===== config.mk =====
export PLATFORM = asap7
export DESIGN_NAME = cpu_trace_streamer
export DESIGN_NICKNAME = d
export VERILOG_FILES = /design/src/rtl/cpu_trace_streamer.sv
export SDC_FILE = /design/constraint.sdc
export NUM_CORES = 1
export LEC_CHECK = 0
export CAP_MARGIN = 30
export CORE_MARGIN = 1.5
export CORE_UTILIZATION = 60
export CORNER = TC
export CTS_BUF_LIST = BUFx4_ASAP7_75t_R
export CTS_CLUSTER_SIZE = 40
export DETAILED_ROUTE_END_ITERATION = 7
export DONT_BUFFER_PORTS = 1
export PLACE_DENSITY = 0.81
export SLEW_MARGIN = 20
export SYNTH_ARGS = -nofsm -noshare
export SYNTH_HDL_FRONTEND = slang
export SYNTH_SLANG_ARGS = --single-unit

===== constraint.sdc =====
# times in ps, capacitances in fF
create_clock -name clk -period 595 [get_ports clk]
set_input_delay 29.75 -clock clk [delete_from_list [all_inputs] [get_ports clk]]
set_output_delay 29.75 -clock clk [all_outputs]
set_load 0.5 [all_outputs]

===== src/rtl/cpu_trace_streamer.sv =====
// cpu_trace_streamer: commit-trace sink for the single-cycle MIPS CPU.
// Captures the CPU's per-cycle debug values into a small record FIFO and
// serializes each record as an 18-byte packet on a valid/ready byte stream.
//
// Ports:
//   clk, rst_n            clock (rising edge) and async active-low reset
//   trace_en              capture this cycle's CPU state
//   pc, instr, pcNext,
//   aluResult             32-bit CPU trace values
//   aluZero, regWrite,
//   branch, aluSrc,
//   memWrite              CPU trace flags
//   tx_data/valid/last    byte stream out (tx_last marks byte 17)
//   tx_ready              sink accepts the byte
//   fifo_level            records currently buffered (0..DEPTH)
//   drop_cnt              saturating count of records dropped on a full FIFO
module cpu_trace_streamer #(
    parameter int unsigned DEPTH = 4,
    parameter logic [7:0]  SYNC  = 8'hA5
) (
    input  logic                    clk,
    input  logic                    rst_n,
    input  logic                    trace_en,
    input  logic [31:0]             pc,
    input  logic [31:0]             instr,
    input  logic [31:0]             pcNext,
    input  logic [31:0]             aluResult,
    input  logic                    aluZero,
    input  logic                    regWrite,
    input  logic                    branch,
    input  logic                    aluSrc,
    input  logic                    memWrite,
    output logic [7:0]              tx_data,
    output logic                    tx_valid,
    output logic                    tx_last,
    input  logic                    tx_ready,
    output logic [$clog2(DEPTH):0]  fifo_level,
    output logic [15:0]             drop_cnt
);

    localparam int unsigned AW      = $clog2(DEPTH);
    localparam int unsigned RW      = 136;  // flags + four 32-bit words
    localparam logic [AW:0] FullLvl = (AW + 1)'(DEPTH);
    localparam logic [4:0]  LastIdx = 5'd17;

    typedef enum logic [0:0] {StIdle, StSend} state_e;

    state_e            state_q, state_d;
    logic [4:0]        idx_q, idx_d;
    logic [7:0]        tx_data_q, tx_data_d;
    logic              tx_valid_q, tx_valid_d;
    logic              tx_last_q, tx_last_d;
    logic [AW-1:0]     wr_ptr_q, wr_ptr_d;
    logic [AW-1:0]     rd_ptr_q, rd_ptr_d;
    logic [AW:0]       level_q, level_d;
    logic [15:0]       drop_q, drop_d;
    logic              lost_q, lost_d;

    logic [RW-1:0]     mem_q [DEPTH];
    logic [RW-1:0]     rec_in;
    logic [RW+7:0]     pkt;
    logic              push, pop, drop;
    logic [4:0]        nxt_idx;
    logic [7:0]        bit_off;

    // Record storage carries no reset; validity is tracked by the pointers.
    always_ff @(posedge clk) begin
        if (push) begin
            mem_q[wr_ptr_q] <= rec_in;
        end
    end

    always_comb begin
        rec_in = {lost_q, 2'b00, memWrite, aluSrc, branch, regWrite, aluZero,
                  pc, instr, pcNext, aluResult};
        pkt    = {SYNC, mem_q[rd_ptr_q]};

        pop  = (state_q == StSend) && tx_ready && (idx_q == LastIdx);
        // A completing pop frees a slot on the same edge, so a full FIFO still accepts.
        push = trace_en && ((level_q < FullLvl) || pop);
        drop = trace_en && !push;

        wr_ptr_d = wr_ptr_q + AW'(push);
        rd_ptr_d = rd_ptr_q + AW'(pop);
        level_d  = level_q + (AW + 1)'(push) - (AW + 1)'(pop);
        drop_d   = (drop && drop_q != 16'hFFFF) ? drop_q + 16'd1 : drop_q;
        lost_d   = drop ? 1'b1 : (push ? 1'b0 : lost_q);

        state_d    = state_q;
        idx_d      = idx_q;
        tx_data_d  = tx_data_q;
        tx_valid_d = tx_valid_q;
        tx_last_d  = tx_last_q;
        nxt_idx    = idx_q + 5'd1;
        bit_off    = 8'd0;

        unique case (state_q)
            StIdle: begin
                if (level_q != '0) begin
                    state_d    = StSend;
                    idx_d      = 5'd0;
                    tx_valid_d = 1'b1;
                    tx_data_d  = SYNC;
                    tx_last_d  = 1'b0;
                end
            end
            StSend: begin
                if (tx_ready) begin
                    if (idx_q == LastIdx) begin
                        idx_d     = 5'd0;
                        tx_last_d = 1'b0;
                        // Byte 0 is the constant SYNC, so the next head need not be read yet.
                        if (level_d != '0) begin
                            tx_data_d = SYNC;
                        end else begin
                            state_d    = StIdle;
                            tx_valid_d = 1'b0;
                            tx_data_d  = 8'd0;
                        end
                    end else begin
                        idx_d     = nxt_idx;
                        bit_off   = {LastIdx - nxt_idx, 3'b000};
                        tx_data_d = pkt[bit_off +: 8];
                        tx_last_d = (nxt_idx == LastIdx);
                    end
                end
            end
            default: begin
                state_d = StIdle;
            end
        endcase
    end

    always_ff @(posedge clk or negedge rst_n) begin
        if (!rst_n) begin
            state_q    <= StIdle;
            idx_q      <= 5'd0;
            tx_data_q  <= 8'd0;
            tx_valid_q <= 1'b0;
            tx_last_q  <= 1'b0;
            wr_ptr_q   <= '0;
            rd_ptr_q   <= '0;
            level_q    <= '0;
            drop_q     <= 16'd0;
            lost_q     <= 1'b0;
        end else begin
            state_q    <= state_d;
            idx_q      <= idx_d;
            tx_data_q  <= tx_data_d;
            tx_valid_q <= tx_valid_d;
            tx_last_q  <= tx_last_d;
            wr_ptr_q   <= wr_ptr_d;
            rd_ptr_q   <= rd_ptr_d;
            level_q    <= level_d;
            drop_q     <= drop_d;
            lost_q     <= lost_d;
        end
    end

    assign tx_data    = tx_data_q;
    assign tx_valid   = tx_valid_q;
    assign tx_last    = tx_last_q;
    assign fifo_level = level_q;
    assign drop_cnt   = drop_q;

endmodule


===== asap7_excerpts/config.mk =====
# Some lines of asap7/config.mk
# A value set with ?= is a default, which the design's own settings replace.
export DONT_USE_CELLS          = *x1p*_ASAP7* *xp*_ASAP7*
export DONT_USE_CELLS          += SDF* ICG*
export IO_PLACER_H             ?= M4
export IO_PLACER_V             ?= M5
export MIN_ROUTING_LAYER       ?= M2
export MIN_CLK_ROUTING_LAYER   ?= M4
export MAX_ROUTING_LAYER       ?= M7

===== asap7_excerpts/tech.lef =====
# Some lines of asap7/lef/asap7_tech_1x_201209.lef
LAYER M2
  TYPE ROUTING ;
  DIRECTION HORIZONTAL ;
  WIDTH 0.018 ;
  PITCH 0.045 0.036 ;
END M2
LAYER M3
  TYPE ROUTING ;
  DIRECTION VERTICAL ;
  PITCH 0.036 ;
  WIDTH 0.018 ;
END M3
LAYER M4
  TYPE ROUTING ;
  DIRECTION HORIZONTAL ;
  PITCH 0.048 ;
  WIDTH 0.024 ;
END M4
LAYER M5
  TYPE ROUTING ;
  DIRECTION VERTICAL ;
  PITCH 0.048 ;
  WIDTH 0.024 ;
END M5
LAYER M6
  TYPE ROUTING ;
  DIRECTION HORIZONTAL ;
  PITCH 0.064 ;
  WIDTH 0.032 ;
END M6
LAYER M7
  TYPE ROUTING ;
  DIRECTION VERTICAL ;
  PITCH 0.064 ;
  WIDTH 0.032 ;
  TYPE ROUTING ;
  DIRECTION VERTICAL ;
END M7
# Some lines of asap7/lef/asap7sc7p5t_28_R_1x_220121a.lef
SITE asap7sc7p5t
  CLASS CORE ;
  SIZE 0.054 BY 0.270 ;
END asap7sc7p5t

===== asap7_excerpts/setRC.tcl =====
# Some lines of asap7/setRC.tcl
# kohm/um and fF/um, for estimates until the routed wires are extracted.
set_layer_rc -layer M2 -resistance 4.62311E-02 -capacitance 1.84542E-01
set_layer_rc -layer M3 -resistance 3.63251E-02 -capacitance 1.53955E-01
set_layer_rc -layer M4 -resistance 2.03083E-02 -capacitance 1.89434E-01
set_layer_rc -layer M5 -resistance 1.93005E-02 -capacitance 1.71593E-01
set_layer_rc -layer M6 -resistance 1.18619E-02 -capacitance 1.76146E-01
set_layer_rc -layer M7 -resistance 1.25311E-02 -capacitance 1.47030E-01
set_wire_rc -signal -resistance 3.23151E-02 -capacitance 1.73323E-01
set_wire_rc -clock -resistance 5.13971E-02 -capacitance 1.44549E-01

===== asap7_excerpts/cells.lib =====
/* Parts of the Liberty data used for synthesis and timing (excerpt, values as in the source).
   Cells: for some kinds of gate, the type with the most instances after synthesis (run 1). It also
   covers part of the worst setup path after synthesis (run 1). Delay tables are given for some arcs
   of that path, cut to the rows and columns near its slews and loads. Where several tables fit an
   arc's edges, the slowest sets its delay; tables that set no delay on this path are left out. The
   other tables are samples, cut to their first index points. Units and nominal conditions, the same
   in each file, are given once. Everything else is left out. */
/* asap7/lib/NLDM/asap7sc7p5t_AO_RVT_TT_nldm_211120.lib.gz */
library (asap7sc7p5t_AO_RVT_TT_nldm_211120) {
  delay_model : table_lookup;
  capacitive_load_unit (1,ff);
  leakage_power_unit : "1pW";
  time_unit : "1ps";
  voltage_unit : "1V";
  nom_temperature : 25;
  nom_voltage : 0.7;
  operating_conditions (PVT_0P7V_25C) {
    process : 1;
    temperature : 25;
    voltage : 0.7;
  }
  lu_table_template (delay_template_7x7_x1) {
    variable_1 : input_net_transition;
    variable_2 : total_output_net_capacitance;
  }
  power_lut_template (power_template_7x7_x1) {
    variable_1 : input_transition_time;
    variable_2 : total_output_net_capacitance;
  }
  cell (AO21x1_ASAP7_75t_R) {
    area : 0.08748;
    leakage_power () {
      value : 121.333;
    }
    pin (Y) {
      direction : output;
      function : "(A1 * A2) + (B)";
      timing () {
        related_pin : "B";
        timing_sense : positive_unate;
        timing_type : combinational;
        when : "(!A1 * A2)";
        cell_fall (delay_template_7x7_x1) {
          index_1 ("20, 40");
          index_2 ("0.72, 1.44");
          values ( \
            "24.6174, 27.6486", \
            "28.9417, 32.0751" \
          );
        }
      }
      internal_power () {
        related_pin : "B";
        when : "(!A1 * !A2)";
        rise_power (power_template_7x7_x1) {
          index_1 ("5, 10");
          index_2 ("0.72, 1.44");
          values ( \
            "0.101072, 0.105126", \
            "0.096912, 0.100737" \
          );
        }
      }
    }
    pin (A1) {
      direction : input;
      capacitance : 0.556025;
    }
    pin (A2) {
      direction : input;
      capacitance : 0.57002;
    }
    pin (B) {
      direction : input;
      capacitance : 0.570737;
    }
  }
}
/* asap7/lib/NLDM/asap7sc7p5t_INVBUF_RVT_TT_nldm_220122.lib.gz */
library (asap7sc7p5t_INVBUF_RVT_TT_nldm_211120) {
  cell (INVx1_ASAP7_75t_R) {
    area : 0.04374;
    leakage_power () {
      value : 51.1588;
    }
    pin (Y) {
      direction : output;
      function : "!A";
    }
    pin (A) {
      direction : input;
      capacitance : 0.619928;
    }
  }
}
/* asap7/lib/NLDM/asap7sc7p5t_OA_RVT_TT_nldm_211120.lib.gz */
library (asap7sc7p5t_OA_RVT_TT_nldm_211120) {
  lu_table_template (delay_template_7x7_x1) {
    variable_1 : input_net_transition;
    variable_2 : total_output_net_capacitance;
  }
  cell (OAI21x1_ASAP7_75t_R) {
    area : 0.11664;
    pin (Y) {
      direction : output;
      function : "(!A1 * !A2) + (!B)";
      timing () {
        related_pin : "B";
        timing_sense : negative_unate;
        timing_type : combinational;
        when : "(!A1 * A2)";
        cell_fall (delay_template_7x7_x1) {
          index_1 ("10, 20");
          index_2 ("0.72, 1.44, 2.88");
          values ( \
            "9.81541, 11.8825, 16.1018", \
            "12.418, 15.0063, 19.373" \
          );
        }
      }
    }
    pin (A1) {
      direction : input;
      capacitance : 1.1124;
    }
    pin (A2) {
      direction : input;
      capacitance : 0.952497;
    }
    pin (B) {
      direction : input;
      capacitance : 1.25069;
    }
  }
}
/* asap7/lib/NLDM/asap7sc7p5t_SEQ_RVT_TT_nldm_220123.lib */
library (asap7sc7p5t_SEQ_RVT_TT_nldm_220123) {
  lu_table_template (delay_template_7x7) {
    variable_1 : input_net_transition;
    variable_2 : total_output_net_capacitance;
  }
  power_lut_template (passive_power_template_7x1) {
    variable_1 : input_transition_time;
  }
  cell (DFFASRHQNx1_ASAP7_75t_R) {
    area : 0.37908;
    pin (QN) {
      direction : output;
      function : "IQN";
      timing () {
        related_pin : "CLK";
        timing_sense : non_unate;
        timing_type : rising_edge;
        cell_rise (delay_template_7x7) {
          index_1 ("5, 10");
          index_2 ("2.88, 5.76");
          values ( \
            "65.0016, 79.1087", \
            "66.7304, 80.8384" \
          );
        }
      }
    }
    pin (CLK) {
      direction : input;
      capacitance : 0.462899;
    }
    pin (D) {
      direction : input;
      capacitance : 0.561679;
    }
    pin (RESETN) {
      direction : input;
      capacitance : 0.73979;
    }
    pin (SETN) {
      direction : input;
      capacitance : 1.07945;
    }
    ff (IQN,IQNN) {
      clear : "!SETN";
      clocked_on : "CLK";
      next_state : "!D";
      preset : "!RESETN";
    }
  }
  cell (DFFHQNx1_ASAP7_75t_R) {
    area : 0.2916;
    leakage_power () {
      value : 229.737;
    }
    pin (QN) {
      direction : output;
      function : "IQN";
    }
    pin (CLK) {
      direction : input;
      capacitance : 0.474736;
      internal_power () {
        when : "(!D * !QN)";
        fall_power (passive_power_template_7x1) {
          index_1 ("5, 10, 20");
          values ( \
            "0.573837, 0.570405, 0.564506" \
          );
        }
      }
    }
    pin (D) {
      direction : input;
      capacitance : 0.558822;
    }
    ff (IQN,IQNN) {
      clocked_on : "CLK";
      next_state : "!D";
    }
  }
}
/* asap7/lib/NLDM/asap7sc7p5t_SIMPLE_RVT_TT_nldm_211120.lib.gz */
library (asap7sc7p5t_SIMPLE_RVT_TT_nldm_211120) {
  lu_table_template (delay_template_7x7_x1) {
    variable_1 : input_net_transition;
    variable_2 : total_output_net_capacitance;
  }
  cell (NAND2x1_ASAP7_75t_R) {
    area : 0.08748;
    leakage_power () {
      value : 91.2355;
    }
    pin (Y) {
      direction : output;
      function : "(!A) + (!B)";
    }
    pin (A) {
      direction : input;
      capacitance : 0.990183;
    }
    pin (B) {
      direction : input;
      capacitance : 0.990331;
    }
  }
  cell (NOR2x1_ASAP7_75t_R) {
    area : 0.08748;
    leakage_power () {
      value : 82.0628;
    }
    pin (Y) {
      direction : output;
      function : "(!A * !B)";
    }
    pin (A) {
      direction : input;
      capacitance : 1.00136;
    }
    pin (B) {
      direction : input;
      capacitance : 1.01718;
    }
  }
  cell (OR5x1_ASAP7_75t_R) {
    area : 0.11664;
    pin (Y) {
      direction : output;
      function : "(A) + (B) + (C) + (D) + (E)";
      timing () {
        related_pin : "E";
        timing_sense : positive_unate;
        timing_type : combinational;
        cell_fall (delay_template_7x7_x1) {
          index_1 ("5, 10, 20, 40");
          index_2 ("2.88, 5.76");
          values ( \
            "57.2298, 69.0952", \
            "58.3369, 70.1981", \
            "60.2208, 72.0801", \
            "63.4548, 75.3126" \
          );
        }
      }
    }
    pin (A) {
      direction : input;
      capacitance : 0.516661;
    }
    pin (B) {
      direction : input;
      capacitance : 0.469667;
    }
    pin (C) {
      direction : input;
      capacitance : 0.468006;
    }
    pin (D) {
      direction : input;
      capacitance : 0.468636;
    }
    pin (E) {
      direction : input;
      capacitance : 0.505944;
    }
  }
  cell (XNOR2x2_ASAP7_75t_R) {
    area : 0.16038;
    pin (Y) {
      direction : output;
      function : "(A * B) + (!A * !B)";
      timing () {
        related_pin : "A";
        timing_sense : negative_unate;
        timing_type : combinational;
        when : "!B";
        cell_rise (delay_template_7x7_x1) {
          index_1 ("10, 20, 40");
          index_2 ("1.44, 2.88");
          values ( \
            "30.276, 33.5852", \
            "32.8098, 36.1155", \
            "36.9053, 40.2208" \
          );
        }
      }
    }
    pin (A) {
      direction : input;
      capacitance : 0.972655;
    }
    pin (B) {
      direction : input;
      capacitance : 0.940348;
    }
  }
}

The excerpt's cells in the synthesized netlist (run 1)

Cells by type:

| library cell                  | number | total area (µm²) |
|---|---|---|
| AO21x1                        | 622    | 54.413 |
| DFFHQNx1                      | 536    | 156.298 |
| NOR2x1                        | 432    | 37.791 |
| INVx1                         | 228    | 9.973 |
| NAND2x1                       | 219    | 19.158 |
| DFFASRHQNx1                   | 40     | 15.163 |
| OAI21x1                       | 29     | 3.383 |
| XNOR2x2                       | 15     | 2.406 |
| OR5x1                         | 7      | 0.816 |
| types not in the excerpt (30) | 868    | 85.526 |
| all cells                     | 2996   | 384.927 |

Slew, load and delay along the worst setup path after synthesis (run 1)

OpenSTA, ideal clock, no wires.

Path kind: register to register
Clock arrival at the launching flip-flop: 0.0 ps

Arcs:

| library cell | pins    | transitions | input slew (ps) | output load (fF) | arc delay (ps) | arrival at the output (ps) |
|---|---|---|---|---|---|---|
| DFFASRHQNx1  | CLK->QN | rise->rise  | 0.0             | 4.25             | 70.0           | 70.0 |
| INVx2        | A->Y    | rise->fall  | 50.7            | 2.58             | 17.7           | 87.7 |
| OR5x1        | E->Y    | fall->fall  | 19.7            | 5.02             | 69.0           | 156.6 |
| OR2x2        | B->Y    | fall->fall  | 45.4            | 1.11             | 33.6           | 190.2 |
| AO21x1       | A2->Y   | fall->fall  | 11.2            | 2.28             | 26.7           | 216.9 |
| OA21x2       | A2->Y   | fall->fall  | 19.9            | 1.85             | 29.2           | 246.1 |
| NOR2x1       | B->Y    | fall->rise  | 12.9            | 2.00             | 15.8           | 262.0 |
| FAx1         | B->CON  | rise->fall  | 25.8            | 0.97             | 23.7           | 285.7 |
| XNOR2x2      | A->Y    | fall->rise  | 31.0            | 0.94             | 33.9           | 319.6 |
| XNOR2x2      | B->Y    | rise->fall  | 11.1            | 1.84             | 36.9           | 356.5 |
| NOR3x1       | B->Y    | fall->rise  | 13.8            | 1.11             | 15.3           | 371.8 |
| OA21x2       | A2->Y   | rise->rise  | 20.3            | 1.25             | 24.7           | 396.5 |
| OAI21x1      | B->Y    | rise->fall  | 12.4            | 2.28             | 15.1           | 411.6 |
| AO21x1       | B->Y    | fall->fall  | 22.5            | 0.44             | 24.0           | 435.5 |
| AO221x1      | A2->Y   | fall->fall  | 8.4             | 0.56             | 29.5           | 465.0 |

Arrival time: 465.0 ps
Data required time: 586.3 ps
Setup slack: 121.3 ps

==> results.toml, run 1 <==
[run_status]
outcome = "complete, no violations"

[timing]
fin_worst_skew_ps = 9.764
drv_slew = 0
fmax_mhz = 1874
tns_ps = 0
hold_violations = 0
tightest_slew_ps = 304.1
fin_crit_sh_pct = 89.67
period_needed_ps = 533.5
grt_setup_unrepaired = "no"
setup_violations = 0
maxSlewHeadroom_pct = 4.954
setup_slack_ps = 61.46

[worst_setup_path]
max_stage_delay_ps = 80
crit_cells = 9
crit_arrival_ps = 635
cp_num_buf_inv = 3
critPathKind = "register to register"
setup.worst_path.end_class = "register"
ff2ff_path_depth = 9
path_delay_family = "simple AND/OR/NAND/NOR gates"
required_ps = 697
start_kind = "register"
path_cells = "INVx2 > OR5x1 > NOR2x2 > OA21x2 > AND3x1 > BUFx24 > NOR2x1 > AO21x1 > BUFx2"
rrSetupSlack_ps = 61
crit_fanout = 126
cpMaxStageDelayCell = "DFFASRHQNx1"

[floorplan]
die_w_um = 28.33
start_util_pct = 60.66
core_sq_um = 634.6
die_y_um = 28.33
num_rows = 93
dieArea_sq_um = 802.5
ioPinCount = 166

[yosys]
synth-xor-area-share_pct = 0.9394
synth_cells = 2996
postSynth.asyncResetShare_pct = 6.944
syn_avg_cell_area_sq_um = 0.1285
seq_area_frac_synth_pct = 44.54
yosysUniqueCellTypes = 39
synthFlopType = "DFFHQNx1"
synthAdderAreaFrac_pct = 0.05303
ys_seq_elements = 576
synth_compound_area_share_pct = 24.82
synth-simple-area-share_pct = 22.36
yosys_warnings = 1
synth_comb_area_leader = "compound AO/OA/AOI/OAI gates"
synth_area_sq_um = 384.9

[layout]
areaGrowthSynthToFinish_pct = 20.79
final_util_pct = 73.27
fillCellCount = 2896
n_antenna_cell = 0
drive_above_1_share_pct = 41.36
nNetsFinal = 4013

[power_and_ir_drop]
power_leakage_uw = 0.3953
peakVddDrop_v = 0.004019
p_per_area_mw_per_mm2 = 12450

[detailed_routing]
routed_wl_um = 9668
drt_iter0_markers = 800
first_pass_iters = 6
num_vias = 30800
wl_per_cell_um = 2.317
viasPerCell = 7.382
ant_nets = 0
drc = 0

[global_routing]
first_global_vias = 27220
grt-ovfl-total = 0
grt_pass1_wl_um = 14230
grt_max_degree = 127
grtUsageTotal_pct = 13.60

[cts]
clk_latency_ps = 112
cts_hold_buffers = 649
ctsResizeCount = 0
cts_tree = "built"
clockBufferDepth = 3
clk_pin_slew_ps = 19
htreeDepth = 3
cts-root-buf = "BUFx4"
cts_buffers = 98
clock-sinks = 576
cts_setup_buffers = 0

[run]
maxCapViolCount = 0

[worst_hold_path]
min_path_type = "input pin to asynchronous set/reset pin"

[place]
dp_hpwl_um = 5433
io_buffers = 0
globalplace.congestion = 0.5834
place_ws_ps = 92.60
-- final timing paths --
check,startpoint,endpoint
worst max-delay path,idx_q[3],mem_q[2][68]
worst min-delay path,rst_n,drop_cnt[2]
worst max register to register,idx_q[3],mem_q[2][68]
worst min register to register,mem_q[3][133],mem_q[3][133]
max in group asynchronous,rst_n,tx_data[4]
min in group clk,trace_en,fifo_level[1]
-- kinds of logic (layout without fill, tap and decap cells) --
| family | count (synthesis) | in the layout |
|---|---|---|
| other cells | 1 | 40 |
| flops | 576 | 576 |
| fa+ha+maj | 1 | 1 |
| compound gates | 967 | 967 |
| xor+xnor | 22 | 22 |
| simple gates | 973 | 973 |
| buf+inv | 456 | 1360 |
-- cells in the final DEF (no fill, tap or decap), types with 2 or more instances in the layout --
cell,Yosys,final
BUFx2,179,930
AO21x1,622,622
DFFHQNx1,536,536
NOR2x1,432,432
INVx1,228,226
NAND2x1,219,219
OA211x2,195,195
AND2x2,170,170
BUFx4,0,146
OA21x2,59,59
OR2x2,42,42
DFFASRHQNx1,40,40
TIEHIx1,1,40
OR3x1,35,35
OAI21x1,29,29
OR4x1,29,29
AND3x1,23,23
INVx2,2,17
XNOR2x2,15,15
BUFx3,24,15
AOI211x1,14,14
BUFx6f,2,13
AO221x1,12,12
AND4x1,11,11
AO32x1,8,8
AOI21x1,8,8
OR5x1,7,7
AOI22x1,6,6
XNOR2x1,6,6
AO33x2,5,5
AO22x1,5,5
BUFx10,0,5
OR3x2,3,3
INVx3,0,3
BUFx24,0,3
INVx4,0,2
OA33x2,2,2
-- through the flow --
step | total power, uW | hold slack, ps | instances | cell area, sq um
after CTS | 5604 | -80.80 | 3889 | 443.6
after floorplan | 4288 | 8.587 | 3035 | 386.6
after global placement | 4437 | 9.383 | 3076 | 380.3
after global routing | 5947 | 1.830 | 4172 | 465.0
after detailed placement | 4479 | 9.450 | 3076 | 380.3
final | 5790 | 7.459 | 4172 | 465.0
-- power breakdown --
group | switching, uW | leakage [uW] | internal, uW
Clock | 422 | 0.0185 | 441
Combinational | 1010 | 0.247 | 1340
Sequential | 397 | 0.130 | 2180
Total | 1830 | 0.395 | 3960
-- worst reg2reg max path, stage delays in order, from the launching register on --
cell         delay, ps
DFFASRHQNx1         80
INVx2               21
OR5x1               73
NOR2x2              28
OA21x2              38
AND3x1              72
BUFx24              56
NOR2x1             106
AO21x1              28
BUFx2               20
-- cell type report --
| class | count | area (sq um) | share of cell area [%] |
|---|---|---|---|
| Sequential cell | 576 | 171.5 | 36.88 |
| Tap cell | 233 | 6.794 | 1.461 |
| Inverter | 230 | 10.16 | 2.186 |
| Clock buffer | 146 | 14.90 | 3.205 |
| Clock inverter | 18 | 1.108 | 0.2383 |
| Tie cell | 40 | 1.750 | 0.3763 |
| Multi-Input combinational cell | 1963 | 185.4 | 39.88 |
| Timing Repair Buffer | 966 | 73.34 | 15.77 |
-- sequential cells by signal, summed over array words and instances (netlist names) --
| signal | flops |
|---|---|
| state_q | 1 |
| wr_ptr_q | 2 |
| lost_q | 1 |
| tx_valid | 1 |
| tx_data | 8 |
| fifo_level | 3 |
| idx_q | 5 |
| rd_ptr_q | 2 |
| tx_last | 1 |
| mem_q | 536 |
| drop_cnt | 16 |
-- metal layers --
metal	vias up	wire [um]	GRT usage [%]
M1	11710	-	-
M7	-	0	0
M5	4	346	3.630
M3	2427	4819	28.35
M4	305	1346	3.878
M2	16350	3151	30.41
M6	0	3	0
-- synth_stat cells (all sizes together) (2+ instances only) --
library cell / instances / area, sq um
AO32: 8 / 0.9331
OR4: 29 / 2.960
OR3: 38 / 3.368
AO21: 622 / 54.41
DFFHQN: 536 / 156.3
NAND2: 219 / 19.16
OA21: 59 / 6.022
AOI211: 14 / 2.449
OR5: 7 / 0.8165
AOI21: 8 / 0.9331
AND2: 170 / 14.87
INV: 230 / 10.09
AOI22: 6 / 0.8748
BUF: 226 / 17.89
AND4: 11 / 1.123
OA211: 195 / 22.74
AO22: 5 / 0.6561
NOR2: 433 / 37.94
AO33: 5 / 0.7290
XNOR2: 21 / 3.455
OA33: 2 / 0.2916
OR2: 42 / 3.674
DFFASRHQN: 40 / 15.16
OAI21: 29 / 3.383
AND3: 23 / 2.012
AO221: 12 / 1.750
Note: power is estimated with default switching activity, not from simulation.
==> run 2, diff against run 1 <==
- CTS_BUF_LIST: BUFx4_ASAP7_75t_R -> default
==> run 2 against run 1 <==
  * The flow now finishes with violations (slew limit, setup timing)
  * Cell count is 3.6% lower
  * Worst setup slack worse by 64 ps
  * Sequential share of layout area is 0.48 points higher
  * Combinational power hardly changed
  * Utilization is 0.94 points lower
  * First-iteration DRC count is 3.8% lower
  * Sequential power hardly changed
  * Via count is 1.8% lower
  * Maximum frequency is 11% lower
  * Critical path type unchanged
  * Largest cell class unchanged
==> results.toml, run 2 (synthesis results as in run 1) <==
[power_and_ir_drop]
intPower_uw = 3978
p_per_area_mw_per_mm2 = 12630
seqPwrFrac_pct = 44.5
power_leakage_uw = 0.3934
swShare_pct = 31.38
clkPwrFrac_pct = 15.0
peakVddDrop_v = 0.005795
power_switching_uw = 1819
combPwrFrac_pct = 40.5

[layout]
nNetsFinal = 3902
top_register = "mem_q"
multi_input_area_sq_um = 185.4
drive_above_1_share_pct = 39.03
n_antenna_cell = 0
finalNonFillerCells = 4022
final_util_pct = 72.33
final-seq-area_sq_um = 171.5
fillCellCount = 2905
layout_common_cells = "BUFx2, AO21x1, DFFHQNx1"
areaGrowthSynthToFinish_pct = 19.25
layout_commonest_cell = "BUFx2"
largest_reg_flops = 536

[place]
dp_hpwl_um = 5433
dp.cells = 3076
globalplace.congestion = 0.5834
io_buffers = 0

[detailed_routing]
ant_nets = 0
viasPerCell = 7.521
routed_wl_um = 9533
m4_length_um = 1238
first_pass_iters = 4
drt_iter0_markers = 770
num_vias = 30250
drc = 0
wl_m2_um = 3185
wl_per_cell_um = 2.370
wl_m3_um = 4859

[worst_setup_path]
start_kind = "register"
crit_fanout = 102
setup.worst_path.end_class = "register"
crit_arrival_ps = 691
critPathKind = "register to register"
required_ps = 689

[floorplan]
die_w_um = 28.33
start_util_pct = 60.66
dieArea_sq_um = 802.5
core_sq_um = 634.6
die_y_um = 28.33
ioPinCount = 166
num_rows = 93

[timing]
fin_crit_sh_pct = 100.4
maxSlewHeadroom_pct = -49.73
tns_ps = -2.391
hold_violations = 0
period_needed_ps = 597.4
grt_setup_unrepaired = "no"
fmax_mhz = 1674
tightest_slew_ps = 479.1
fin_worst_skew_ps = 14.29
setup_violations = 1
drv_slew = 121
setup_slack_ps = -2.391

[cts]
cts_buffers = 31
cts_tree = "built"
cts-root-buf = "BUFx8"
ctsResizeCount = 0
htreeDepth = 1
clk_latency_ps = 108
clock-sinks = 576
clk_pin_slew_ps = 18
clockBufferDepth = 3

[run]
maxCapViolCount = 0

[global_routing]
grt_max_degree = 127
grtUsageTotal_pct = 13.30
grt_pass1_wl_um = 13980
first_global_vias = 26570
grt-ovfl-total = 0

[run_status]
outcome = "complete, but fails checks"
violations = "slew limit, setup timing"

[worst_hold_path]
min_path_type = "input pin to register"
## run 2: changes by cell type in the layout (fill, tap and decap cells not counted), sizes merged
cell  previous run  this run
BUF           1112       970
INV            248       240
## run 2: layout make-up
type / count / share of cell area [%]
sequential: 576 / 37.35
inverter: 230 / 2.214
tap: 233 / 1.480
clock buffer: 48 / 2.748
timing repair buffer: 922 / 15.20
tie: 40 / 0.3812
multi-input combinational: 1963 / 40.40
clock inverter: 10 / 0.2223
## run 2: path summary, 6_finish.rpt
check	start	endpoint	slack, ps	cells after the start
min reg2reg	mem_q[3][133]	mem_q[3][133]	55	1
max reg2reg	idx_q[3]	mem_q[0][22]	-2	9
max in group asynchronous	rst_n	lost_q	520	5
min in group asynchronous	rst_n	drop_cnt[3]	15	5
min	trace_en	drop_cnt[6]	1	4
max	idx_q[3]	mem_q[0][22]	-2	9
## run 2: repair_timing
item,4_1_cts,5_1_grt
hold buffers,630,257
hold endpoints to repair,596,242
endpoints found under the setup margin,0,0
setup buffers,0,0
## run 2: stage by stage
stage               hold slack [ps]  setup slack (ps)  power [uW]  instance area [sq um]
finish                        1.152            -2.391        5797                  459.0
global route                -0.3867             10.00        5939                  459.0
CTS                          -74.61             91.22        5610                  439.8
detailed placement            9.450             92.60        4479                  380.3
global placement              9.383             103.9        4437                  380.3
floorplan                     8.587             121.3        4288                  386.6
## run 2: power by group through the flow
stage	Combinational, uW	Sequential [uW]	Clock, uW
2_1_floorplan	1710	2580	0
3_3_place_gp	1830	2600	0
3_5_place_dp	1860	2620	0
4_1_cts	2170	2580	864
5_1_grt	2440	2610	895
6_report	2350	2580	868
## run 2: layer usage
metal | part of all wire (%) | vias to the layer above | global-route usage, %
M1 | - | 11450 | -
M2 | 33 | 16280 | 29.95
M3 | 51 | 2311 | 28.57
M4 | 13 | 210 | 3.653
M5 | 2.6 | 0 | 2.354
M6 | 0 | 0 | 0
M7 | 0 | - | 0
## run 2: worst max-delay path, cell delays in order, from the launching register on
cell	delay [ps]
DFFASRHQNx1	80
INVx2	20
OR5x1	73
NOR2x2	28
OA21x2	38
AND3x1	40
BUFx6f	35
NOR2x1	58
AO21x1	36
BUFx2	23
==> run 3, diff against run 2 <==
- CTS_CLUSTER_DIAMETER: default -> 15
- clock period: 595 -> 670 ps (I/O delays scaled with it)
==> run 3 against run 2 <==
  * Combinational power shrank 12%
  * Cell area shrank 2.8%
  * Worst setup slack gained 88 ps
  * Highest routed layer unchanged
  * The run now ends clean
  * Critical path type unchanged
==> results.toml, run 3 (synthesis results as in run 1) <==
[run_status]
outcome = "complete, no violations"

[place]
dp.cells = 3075
io_buffers = 0
dp_hpwl_um = 5416
globalplace.congestion = 0.5900

[worst_setup_path]
setup.worst_path.end_class = "register"
cpMaxStageDelayCell = "DFFASRHQNx1"
critPathKind = "register to register"
start_kind = "register"
path_delay_family = "simple AND/OR/NAND/NOR gates"
required_ps = 757
path_cells = "INVx2 > OR5x1 > NOR2x2 > OA21x2 > AND3x1 > BUFx10 > NOR2x1 > AO21x1 > BUFx2"
max_stage_delay_ps = 107
crit_arrival_ps = 672
crit_fanout = 75
cp_num_buf_inv = 3

[run]
maxCapViolCount = 0

[timing]
fin_worst_skew_ps = 11.94
drv_slew = 0
period_needed_ps = 584.4
maxSlewHeadroom_pct = 0.3565
tightest_slew_ps = 318.9
setup_violations = 0
fmax_mhz = 1711
fin_crit_sh_pct = 87.22
tns_ps = 0
hold_violations = 0
grt_setup_unrepaired = "no"

[detailed_routing]
top_layer_used = "M5"
wl_per_cell_um = 2.366
drt_iter0_markers = 707
m4_length_um = 1207
num_vias = 29450
viasPerCell = 7.562
wl_m3_um = 4647
ant_nets = 0
drc = 0
first_pass_iters = 6
wl_m2_um = 3154
routed_wl_um = 9214

[layout]
largest_reg_flops = 536
fillCellCount = 2911
n_antenna_cell = 0
finalNonFillerCells = 3895
areaGrowthSynthToFinish_pct = 15.95
top_register = "mem_q"
drive_above_1_share_pct = 36.92
final_util_pct = 70.34
layout_commonest_cell = "BUFx2"
nNetsFinal = 3796
layout_common_cells = "BUFx2, AO21x1, DFFHQNx1"

[cts]
cts-root-buf = "BUFx8"
htreeDepth = 1
cts_setup_buffers = 0
clk_pin_slew_ps = 26
clock-sinks = 576
clk_latency_ps = 97
cts_tree = "built"
cts_buffers = 18
clockBufferDepth = 3

[power_and_ir_drop]
p_per_area_mw_per_mm2 = 10870
peakVddDrop_v = 0.003756
power_leakage_uw = 0.3807

[floorplan]
die_w_um = 28.33
die_y_um = 28.33
start_util_pct = 60.66
num_rows = 93
ioPinCount = 166
dieArea_sq_um = 802.5
core_sq_um = 634.6

[global_routing]
grt_pass1_wl_um = 13710
grt-ovfl-total = 0
first_global_vias = 26160
grt_max_degree = 179
grtUsageTotal_pct = 13.04

[worst_hold_path]
min_path_type = "input pin to register"
-- run 3: cell type report --
class / count / area [sq um] / share of cell area [%]
Clock buffer: 22 / 5.876 / 1.316
Clock inverter: 2 / 0.5103 / 0.1143
Inverter: 230 / 10.16 / 2.277
Multi-Input combinational cell: 1963 / 185.4 / 41.55
Sequential cell: 576 / 171.5 / 38.42
Tap cell: 233 / 6.794 / 1.522
Tie cell: 40 / 1.750 / 0.3920
Timing Repair Buffer: 829 / 64.34 / 14.42
-- run 3: layer usage --
| layer | GRT usage (%) | vias to the layer above |
|---|---|---|
| M1 | - | 11220 |
| M2 | 30.53 | 15850 |
| M3 | 27.76 | 2198 |
| M4 | 2.685 | 183 |
| M5 | 2.210 | 0 |
| M6 | 0 | 0 |
| M7 | 0 | - |
-- run 3: metrics by stage --
stage / cell area [sq um] / hold WS [ps] / total power (uW) / setup slack (ps)
finish: 446.3 / 3.505 / 4850 / 85.60
global placement: 380.2 / 13.13 / 3937 / 143.4
floorplan: 386.6 / 12.34 / 3808 / 196.3
global route: 446.3 / 0.7786 / 4976 / 87.04
CTS: 431.8 / -59.62 / 4722 / 125.5
detailed placement: 380.2 / 13.22 / 3975 / 133.1
-- run 3: worst reg2reg max path, stage delays in order, from the launching register on --
cell	delay (ps)
DFFASRHQNx1	107
INVx2	34
OR5x1	76
NOR2x2	29
OA21x2	38
AND3x1	85
BUFx10	60
NOR2x1	99
AO21x1	29
BUFx2	21
-- run 3: power breakdown --
group | leakage, uW | internal [uW] | total, uW | switching [uW]
Clock | 0.00960 | 190 | 506 | 317
Sequential | 0.130 | 1930 | 2280 | 353
Combinational | 0.241 | 1180 | 2060 | 881
Total | 0.381 | 3300 | 4850 | 1550
-- run 3: path summary, 6_finish.rpt --
| kind | startpoint | end | slack (ps) | cells after the start |
|---|---|---|---|---|
| max | idx_q[2] | mem_q[0][73] | 86 | 9 |
| min | pc[1] | mem_q[3][97] | 4 | 4 |
| max reg2reg | idx_q[2] | mem_q[0][73] | 86 | 9 |
| min reg2reg | mem_q[0][133] | mem_q[0][133] | 55 | 1 |
| max in group asynchronous | rst_n | idx_q[4] | 603 | 4 |
| min in group asynchronous | rst_n | drop_cnt[1] | 10 | 4 |
-- run 3: repair_timing --
action,in CTS,in global routing
hold buffers,621,168
hold endpoints to repair,592,154
resized for setup,0,0
